--- src/rtl/sntc_ldpc_pkg.sv ---
// Shared types and helpers for the LDPC encoder sequencer.
// Holds the FSM state encoding, default code sizes and a saturating increment.
package sntc_ldpc_pkg;

    typedef enum logic [1:0] {
        ST_IDLE,
        ST_START,
        ST_CHECK,
        ST_DONE
    } state_e;

    localparam int MM_DEF = 'h000a8;
    localparam int NN_DEF = 'h000d0;

    // Increments v, but never past max.
    function automatic logic [31:0] sat_inc(
        input logic [31:0] v,
        input logic [31:0] max
    );
        return (v >= max) ? max : v + 32'd1;
    endfunction

endpackage

--- src/rtl/sntc_sat_counter.sv ---
// Saturating statistics counter with synchronous clear.
// Ports: clk, rstn, inc (count one event), clr (zero next cycle), cnt (value).
module sntc_sat_counter
    import sntc_ldpc_pkg::*;
#(
    parameter int W = 16
) (
    input  logic         clk,
    input  logic         rstn,
    input  logic         inc,
    input  logic         clr,
    output logic [W-1:0] cnt
);

    localparam logic [W-1:0] MAX_V = '1;

    logic [W-1:0] cnt_q;
    logic [W-1:0] cnt_d;

    always_comb begin
        cnt_d = cnt_q;
        if (clr) begin
            cnt_d = '0;
        end else if (inc) begin
            cnt_d = W'(sat_inc(32'(cnt_q), 32'(MAX_V)));
        end
    end

    always_ff @(posedge clk or negedge rstn) begin
        if (!rstn) begin
            cnt_q <= '0;
        end else begin
            cnt_q <= cnt_d;
        end
    end

    assign cnt = cnt_q;

endmodule

--- src/rtl/sntc_ldpc_encoder_ctrl.sv ---
// Sequencer for the LDPC encoder + syndrome checker: one word in flight.
// Ports: in_* accept handshake, enc_* encoder/checker side, out_* result
// handshake, busy, and saturating pass/fail counters cnt_ok/cnt_err.
module sntc_ldpc_encoder_ctrl
    import sntc_ldpc_pkg::*;
#(
    parameter int MM      = MM_DEF,
    parameter int NN      = NN_DEF,
    parameter int K       = NN - MM,
    parameter int CHK_LAT = 2,
    parameter int TIMEOUT = 16,
    parameter int CNT_W   = 16
) (
    input  logic             clk,
    input  logic             rstn,
    input  logic             clr,
    input  logic             in_valid,
    output logic             in_ready,
    input  logic [K-1:0]     in_data,
    output logic [K-1:0]     enc_y_nr_in_port,
    output logic             enc_clr,
    input  logic [NN-1:0]    enc_y_nr,
    input  logic             enc_valid_cword,
    output logic             out_valid,
    input  logic             out_ready,
    output logic [NN-1:0]    out_cword,
    output logic             out_err,
    output logic             busy,
    output logic [CNT_W-1:0] cnt_ok,
    output logic [CNT_W-1:0] cnt_err
);

    localparam int WAIT_W = $clog2(TIMEOUT + 1);
    localparam logic [WAIT_W-1:0] LAT_V = WAIT_W'(CHK_LAT);
    localparam logic [WAIT_W-1:0] TO_V  = WAIT_W'(TIMEOUT - 1);

    state_e state_q, state_d;
    logic [K-1:0]      data_q, data_d;
    logic [NN-1:0]     cword_q, cword_d;
    logic              err_q, err_d;
    logic              enc_clr_q, enc_clr_d;
    logic [WAIT_W-1:0] wait_q, wait_d;
    logic              pass, fail;

    always_ff @(posedge clk or negedge rstn) begin
        if (!rstn) begin
            state_q <= ST_IDLE;
        end else begin
            state_q <= state_d;
        end
    end

    always_comb begin
        state_d = state_q;
        pass    = 1'b0;
        fail    = 1'b0;
        unique case (state_q)
            ST_IDLE: begin
                if (in_valid) state_d = ST_START;
            end
            ST_START: begin
                state_d = ST_CHECK;
            end
            ST_CHECK: begin
                // Early valid_cword may still describe the previous word.
                if (enc_valid_cword && (wait_q >= LAT_V)) begin
                    pass    = 1'b1;
                    state_d = ST_DONE;
                end else if (wait_q == TO_V) begin
                    fail    = 1'b1;
                    state_d = ST_DONE;
                end
            end
            ST_DONE: begin
                if (out_ready) state_d = ST_IDLE;
            end
            default: state_d = ST_IDLE;
        endcase
        if (clr) begin
            state_d = ST_IDLE;
            pass    = 1'b0;
            fail    = 1'b0;
        end
    end

    always_comb begin
        in_ready  = (state_q == ST_IDLE);
        out_valid = (state_q == ST_DONE);
        busy      = (state_q != ST_IDLE);
    end

    always_comb begin
        data_d    = data_q;
        cword_d   = cword_q;
        err_d     = err_q;
        wait_d    = wait_q;
        if ((state_q == ST_IDLE) && in_valid) data_d = in_data;
        if (state_q == ST_START) wait_d = '0;
        if (state_q == ST_CHECK) wait_d = wait_q + 1'b1;
        if (pass || fail) begin
            cword_d = enc_y_nr;
            err_d   = fail;
        end
        // Registered decode so the clear pulse covers exactly START.
        enc_clr_d = (state_d == ST_START);
        if (clr) begin
            data_d    = '0;
            cword_d   = '0;
            err_d     = 1'b0;
            wait_d    = '0;
            enc_clr_d = 1'b1;
        end
    end

    always_ff @(posedge clk or negedge rstn) begin
        if (!rstn) begin
            data_q    <= '0;
            cword_q   <= '0;
            err_q     <= 1'b0;
            wait_q    <= '0;
            enc_clr_q <= 1'b1;
        end else begin
            data_q    <= data_d;
            cword_q   <= cword_d;
            err_q     <= err_d;
            wait_q    <= wait_d;
            enc_clr_q <= enc_clr_d;
        end
    end

    assign enc_y_nr_in_port = data_q;
    assign out_cword        = cword_q;
    assign out_err          = err_q;
    assign enc_clr          = enc_clr_q;

    sntc_sat_counter #(.W(CNT_W)) u_cnt_ok (
        .clk  (clk),
        .rstn (rstn),
        .inc  (pass),
        .clr  (clr),
        .cnt  (cnt_ok)
    );

    sntc_sat_counter #(.W(CNT_W)) u_cnt_err (
        .clk  (clk),
        .rstn (rstn),
        .inc  (fail),
        .clr  (clr),
        .cnt  (cnt_err)
    );

endmodule

--- config.mk ---
export PLATFORM = asap7
export DESIGN_NAME = sntc_ldpc_encoder_ctrl
export DESIGN_NICKNAME = d
export VERILOG_FILES = /design/src/rtl/sntc_ldpc_pkg.sv /design/src/rtl/sntc_sat_counter.sv /design/src/rtl/sntc_ldpc_encoder_ctrl.sv
export SDC_FILE = /design/constraint.sdc
export NUM_CORES = 1
export LEC_CHECK = 0
export BUFFER_PORTS_ARGS = -buffer_cell BUFx2_ASAP7_75t_R
export CAP_MARGIN = 20
export CORE_ASPECT_RATIO = 1.2
export CORE_MARGIN = 2.5
export CORE_UTILIZATION = 51
export CORNER = TC
export DETAILED_ROUTE_END_ITERATION = 12
export GPL_ROUTABILITY_DRIVEN = 0
export PLACE_DENSITY = 0.81
export SLEW_MARGIN = 20
export SYNTH_ARGS = -nofsm -noshare
export SYNTH_HDL_FRONTEND = slang
export SYNTH_HIERARCHICAL = 1
export SYNTH_MINIMUM_KEEP_SIZE = 0
export SYNTH_SLANG_ARGS = --single-unit
--- constraint.sdc ---
# times in ps, capacitances in fF
create_clock -name clk -period 640 [get_ports clk]
set_clock_uncertainty 15 [all_clocks]
set_input_delay 192 -clock clk [delete_from_list [all_inputs] [get_ports clk]]
set_output_delay 192 -clock clk [all_outputs]
set_load 5 [all_outputs]
# Word level (Yosys, flattened, before mapping)
# Cells that the tools add are included.
# totals
regBits	289
output_inout_bits	285
# op_classes
add_sub_neg	3
n_lt_le_gt_ge	3
muxes	29
eq_ne	5
reduce_logical	10
# ops
operator	count
208-bit two-way mux	2
16-bit two-way mux	6
40-bit two-way mux	2
16-bit by 1-bit adder with 16-bit output (second input constant)	2
16-bit greater-or-equal comparator (second input constant)	2
5-bit two-way mux	3
1-bit two-way mux	10
2-bit two-way mux	5
2-bit nonzero test	5
2-bit case mux with 4 select lines	1
5-bit by 1-bit adder with 5-bit output (second input constant)	1
5-bit by 4-bit == test with 1-bit output (second input constant)	1
5-bit by 2-bit greater-or-equal comparator with 1-bit output (second input constant)	1
2-bit by 1-bit == test with 1-bit output (second input constant)	2
2-bit == test (second input constant)	2
3-bit nonzero test	1
1-bit logical AND	2
2-bit zero test	1
1-bit logical OR	1

# Logic depth before layout (Yosys ltp)
# Gate-level depths: netlist (run 1).
# logic_depth
depth_word	8
mapped_depth	11
mapped_depth_nobuf	7

# Modules after synthesis
# The synthesis (run 1) kept the hierarchy.
# modules_own_cells
mod	seq_area_each_um2	area_per_inst_um2	instances	cells_each
sntc_ldpc_encoder_ctrl	97.424	149.722	1	892
sntc_sat_counter	6.065	13.501	2	96

# Worst setup path before layout (run 1)
# Ideal clock, no wire load.
# synth_timing
kind	input to register
startpoint	input clr
endpoint	register u_cnt_ok.cnt_q[7] (netlist: u_cnt_ok/cnt[7])
cell_stages	11
slack_ps	103.4
n_path_buf	4
required_time_ps	604.9
arrival_time_ps	501.5
path_cell_list	BUFx2 -> INVx1 -> AND3x1 -> BUFx2 -> AND3x1 -> BUFx2 -> INVx1 -> BUFx2 -> OR4x2 -> NAND2x1 -> OA211x2
# synth_via
elab_chain_cells	2
# synth_rtl
element	line_no	text
from (decl)	sntc_ldpc_encoder_ctrl.sv:16	input logic clr,
1-bit two-way mux	sntc_ldpc_encoder_ctrl.sv:79	if (clr) begin
net pass	sntc_ldpc_encoder_ctrl.sv:43	logic pass, fail;
2-bit nonzero test (no line)	--	
to (signal assigned)	sntc_sat_counter.sv:33	cnt_q <= cnt_d;
to (decl)	sntc_sat_counter.sv:17	logic [W-1:0] cnt_q;
# The timed path passes the listed nets, and every way through them passes these cells.
# A chain may end at the register's enable or synchronous reset.

# Worst setup path after layout (run 1)
# layout_timing
startpoint	register state_q[1]
endpoint	output busy
# layout_via
elab_chain_cells	1
# layout_rtl
element	line_no	text
from (decl)	sntc_ldpc_encoder_ctrl.sv:37	state_e state_q, state_d;
from (signal assigned)	sntc_ldpc_encoder_ctrl.sv:49	state_q <= state_d;
2-bit nonzero test	sntc_ldpc_encoder_ctrl.sv:89	busy = (state_q != ST_IDLE);
to (decl)	sntc_ldpc_encoder_ctrl.sv:28	output logic busy,
# Every way passes these cells.

==> results.cfg, run 1 <==
[status]
status = completed

[routing]
routed_wl_um = 5750
routedWlPerCell_um = 2.82
via_per_inst = 7.27
vias = 14800
wl_m4_um = 1300
ant_nets = 0
drt-initial-drc-count = 569
m3WireLength_um = 2420
drc = 0
dr.pass1.iters = 4
wl_m2_um = 1510

[synth]
synth_cell_types = 30
yosys.area_share.simple_pct = 4.23
synth-xor-area-share_pct = 0.0908
synthAdderAreaFrac_pct = 0
avgSynthCellArea_um2 = 0.163
synth_compound_area_share_pct = 21.6
syn_area_um2 = 177
synth_top_area_share_pct = 62.0
postSynthCellCount = 1084
synth_largest_area_cell = DFFASRHQNx1
yosysSeqAreaShare_pct = 62.0
synth_warnings = 34
ys_seq_elements = 289
synth_comb_area_leader = compound AO/OA/AOI/OAI gates
yosys-top-cells-area = DFFASRHQNx1 (62%), AO32x1 (14%), INVx1 (7.4%)

[timing]
rsz0062_at_grt = no
worstMarginPinSlew_ps = 250
fin_setup_tns_ps = 0
max_slew_margin_pct = 21.9
clock.fmax_mhz = 2060
period_needed_ps = 485
setup_viol = 0
slew_viol_final = 0
hold_violations = 0
fin_crit_sh_pct = 75.8

[clock_network]
insertion_delay_ps = 96
cts_tree = built
clock_path_buffers = 3
cts_resized = 0
postCtsSetupBuffers = 0
cts_buffers = 34
cts.sinks = 289
htree_num_levels = 2
path_clk_slew_ps = 16
hold_buffers = 0
cts_root_buf = BUFx4

[pwr]
power.share.clock_pct = 49.5
irDropWorstVdd_mv = 1.34
powerDensity_mw_per_mm2 = 3430
p_int_mw = 0.559
leakage_nw = 167
swShare_pct = 30.8
seqPwrFrac_pct = 38.0
p_switching_mw = 0.249
p_comb_share_pct = 12.4

[floorplan]
core_um2 = 338
die_w_um = 22.0
dieHeight_um = 25.4
rows = 74
die-area_um2 = 558
start_util_pct = 52.3
io-pin-count = 539

[global_routing]
grt_usage_pct = 11.8
use_m2_pct = 21.7
use_m4_pct = 10.6
grt_max_degree = 210
grt_pass1_vias = 13100
busiest_layer = M2
grt_first_pass_wirelength_um = 8140
grt-ovfl-total = 0
use_m3_pct = 20.8

[worst_setup_path]
r2r_slack_ps = 198
arrival_ps = 278
worstPathMaxFanout = 11
cp.required_ps = 433
ff2ff_path_depth = 6
worstSetupPathType = flop to output pin
worstSetupStartpointType = flop
r2r-end = out_cword[135]
r2r_start = state_q[1]
end_kind = output pin

[cells_and_area]
final_nets = 2122
antenna_cells = 0
synthToLayoutAreaGrowth_pct = 33.4
drive_gt1_share_pct = 35.1
layout_common_cells = BUFx2 (553), INVx1 (300), DFFASRHQNx1 (289), TIEHIx1 (289), AO32x1 (209)
final_common_cell = BUFx2
fin_cells = 2035

[place]
portBuffers = 538
dp_cells = 1976
place_hpwl_um = 4440

[worst_hold_path]
min_path_type = flop to flop
hp-start = u_cnt_err/cnt[15]
min_to = u_cnt_err/cnt[15]
hold_path_depth = 1

[flow_run]
maxCapViolCount = 0
## kinds of logic after synthesis
kind of cell	after synthesis
AOI/OAI and AO/OA	320
DFF	289
buffers and inverters	393
xor gates and xnor gates	1
and+or+nand+nor	78
other	3
## metal layers
layer,vias to the layer above,part of all wire [%]
M7,-,0
M6,0,0.017
M5,8,9.1
M4,354,23
M3,1665,42
M2,7706,26
M1,5052,-
## layout make-up
type	count	area [µm²]
clock buffer	53	7.57
clock inverter	2	0.146
fill	1616	102
inverter	300	13.1
multi-input combinational	399	45.8
sequential	289	110
tap	148	4.32
tie	289	12.6
timing repair buffer	555	42.7
## sequential cells by signal, summed over array words and instances (netlist names)
signal	flops
wait_q	5
enc_clr	1
state_q	2
out_cword	208
u_cnt_err/cnt	16
u_cnt_ok/cnt	16
enc_y_nr_in_port	40
out_err	1
## cell usage after synthesis, drive strengths merged
| cell | instances |
|---|---|
| AND2 | 4 |
| AND3 | 8 |
| AND4 | 2 |
| AO21 | 6 |
| AO22 | 40 |
| AO221 | 2 |
| AO32 | 209 |
| AOI21 | 5 |
| AOI211 | 5 |
| BUF | 93 |
| DFFASRHQN | 289 |
| INV | 300 |
| NAND2 | 11 |
| NOR2 | 11 |
| OA21 | 13 |
| OA211 | 22 |
| OA221 | 2 |
| OAI21 | 15 |
| OAI22 | 1 |
| OR2 | 5 |
| OR3 | 9 |
| OR4 | 19 |
| OR5 | 9 |
| TIEHI | 3 |
| XNOR2 | 1 |
## power by group through the flow
stage / Sequential [mW] / Combinational [mW] / Clock (mW)
after floorplan: 0.314 / 0.0534 / 0
after global placement: 0.314 / 0.0956 / 0
after detailed placement: 0.315 / 0.0971 / 0
after CTS: 0.307 / 0.0974 / 0.401
after global routing: 0.307 / 0.106 / 0.418
final: 0.307 / 0.100 / 0.400
## per-stage QoR
step | power, mW | worst slack, ps | utilization (%) | hold WS [ps] | cell area (µm²)
2_1_floorplan | 0.367 | 103 | - | 43.6 | 189
3_3_place_gp | 0.410 | 132 | 66.9 | 46.1 | 226
3_5_place_dp | 0.412 | 128 | 67.0 | 47.8 | 226
4_1_cts | 0.806 | 153 | 69.3 | 48.4 | 234
5_1_grt | 0.831 | 141 | 69.8 | 49.9 | 236
6_report | 0.808 | 155 | 69.8 | 48.5 | 236
## critical path, cell delays in order (launching register included)
cell	delay (ps)
DFFASRHQNx1	94
AND2x2	48
INVx1	11
BUFx2	28
## worst max path at each step
| stage | from | endpoint | slack (ps) | cells after the start |
|---|---|---|---|---|
| finish | state_q[1] | busy | 155 | 3 |
| global route | state_q[1] | busy | 141 | 3 |
| CTS | state_q[1] | busy | 153 | 3 |
| detailed placement | clr | u_cnt_ok/cnt[15] | 128 | 8 |
| global placement | clr | u_cnt_ok/cnt[15] | 132 | 8 |
| floorplan | clr | u_cnt_ok/cnt[7] | 103 | 11 |
No activity file was read; power rests on OpenSTA's default activity.
==> inputs of run 2 (changes only) <==
==> constraint.sdc (replaced) <==
# times in ps, capacitances in fF
create_clock -name clk -period 460 [get_ports clk]
set_clock_uncertainty 15 [all_clocks]
set_input_delay 138 -clock clk [delete_from_list [all_inputs] [get_ports clk]]
set_output_delay 138 -clock clk [all_outputs]
set_load 5 [all_outputs]
==> results.cfg, run 2 (same netlist as run 1, synthesis figures left out) <==
[status]
status = completed

[global_routing]
grt_pass1_vias = 13200
grt_first_pass_wirelength_um = 8240
grt_max_degree = 210
grt-ovfl-total = 0
grt_usage_pct = 11.9

[timing]
max_slew_margin_pct = 20.4
setup_viol = 0
hold_violations = 0
fin_setup_tns_ps = 0
slew_viol_final = 0
rsz0062_at_grt = no
period_needed_ps = 429
fin_crit_sh_pct = 93.3
worstMarginPinSlew_ps = 255
clock.fmax_mhz = 2330

[floorplan]
start_util_pct = 52.3
rows = 74
io-pin-count = 539
die-area_um2 = 558
core_um2 = 338
dieHeight_um = 25.4
die_w_um = 22.0

[cells_and_area]
final_nets = 2129
largest_reg_flops = 208
synthToLayoutAreaGrowth_pct = 33.8
final_common_cell = BUFx2
seqCellArea_um2 = 110
drive_gt1_share_pct = 35.6
multi_input_comb_area_um2 = 45.8
antenna_cells = 0
layout_common_cells = BUFx2 (554), INVx1 (299), DFFASRHQNx1 (289), TIEHIx1 (289), AO32x1 (209)
num-fill-cells = 1672

[clock_network]
cts.sinks = 289
cts_buffers = 34
hold_buffers = 0
htree_num_levels = 2
cts_root_buf = BUFx4
cts_resized = 0
insertion_delay_ps = 94
postCtsSetupBuffers = 0
cts_tree = built
path_clk_slew_ps = 16
clock_path_buffers = 3

[pwr]
leakage_nw = 167
irDropWorstVdd_mv = 2.09
power_mw = 1.13
powerDensity_mw_per_mm2 = 4790

[worst_setup_path]
r2r_slack_ps = 31
worstSetupPathType = flop to flop
ff2ff_path_depth = 5
cp.required_ps = 516
worstSetupStartpointType = flop
worstPathMaxFanout = 133
r2r_start = wait_q[0]
r2r-end = out_cword[115]
arrival_ps = 486
end_kind = flop

[routing]
drt-initial-drc-count = 644
dr.pass1.iters = 4
via_per_inst = 7.19
routed_wl_um = 5800
drc = 0
vias = 14700
ant_nets = 0
routedWlPerCell_um = 2.84

[place]
portBuffers = 538
place_hpwl_um = 4530

[worst_hold_path]
min_path_type = input port to async pin

[flow_run]
maxCapViolCount = 0
==> run 2: cell count changes in the layout (fill, tap and decap cells not counted) <==
cell | previous run | this run
BUFx2 | 553 | 554
BUFx10 | 2 | 1
AND3x2 | 2 | 3
BUFx3 | 6 | 15
BUFx24 | 5 | 3
AND3x1 | 6 | 5
INVx1 | 300 | 299
BUFx6f | 6 | 5
BUFx8 | 31 | 36
INVx3 | 2 | 3
==> run 2: final cells by class <==
type,count,area share [%]
clock inverter,2,0.0617
inverter,300,5.56
multi-input combinational,399,19.4
tie,289,5.35
sequential,289,46.3
tap,148,1.83
clock buffer,57,3.33
timing repair buffer,562,18.1
==> run 2: metrics by stage <==
stage	cell area, µm²	hold slack [ps]	utilization [%]	worst slack [ps]	cells
after floorplan	189	43.6	-	0.715	1370
after global placement	227	46.3	67.4	30.6	1985
after detailed placement	227	47.1	67.4	27.5	1985
after CTS	235	41.0	69.7	44.8	2044
after global routing	236	24.4	70.0	36.5	2046
final	236	31.1	70.0	30.9	2046
==> run 2: routing by layer <==
layer | global-route usage [%] | wire length, µm | up-vias | part of all wire, %
M1 | - | - | 5070 | -
M2 | 21.5 | 1470 | 7675 | 25
M3 | 21.0 | 2410 | 1601 | 41
M4 | 10.3 | 1290 | 369 | 22
M5 | 7.28 | 637 | 2 | 11
M6 | 0 | 0 | 0 | 0
M7 | 0 | 0 | - | 0
==> run 2: worst max path at each step <==
| stage | from | end | slack, ps | cells past startpoint |
|---|---|---|---|---|
| floorplan | clr | u_cnt_err/cnt[7] | 0.7 | 11 |
| detailed placement | clr | u_cnt_err/cnt[15] | 27 | 8 |
| global route | state_q[1] | busy | 36 | 4 |
| CTS | state_q[1] | busy | 45 | 4 |
| global placement | clr | u_cnt_err/cnt[15] | 31 | 8 |
| finish | wait_q[0] | out_cword[115] | 31 | 5 |
==> run 2: power by group <==
group / leakage [nW] / total, mW / internal [mW] / switching [mW]
Sequential: 40.9 / 0.426 / 0.423 / 0.00318
Clock: 10.3 / 0.565 / 0.313 / 0.252
Combinational: 116 / 0.141 / 0.0500 / 0.0910
==> run 2: critical path, stage by stage, from the launching register on <==
cell	delay, ps
DFFASRHQNx1	84
OR4x1	56
OAI22x1	28
BUFx10	36
BUFx24	55
AO32x1	45
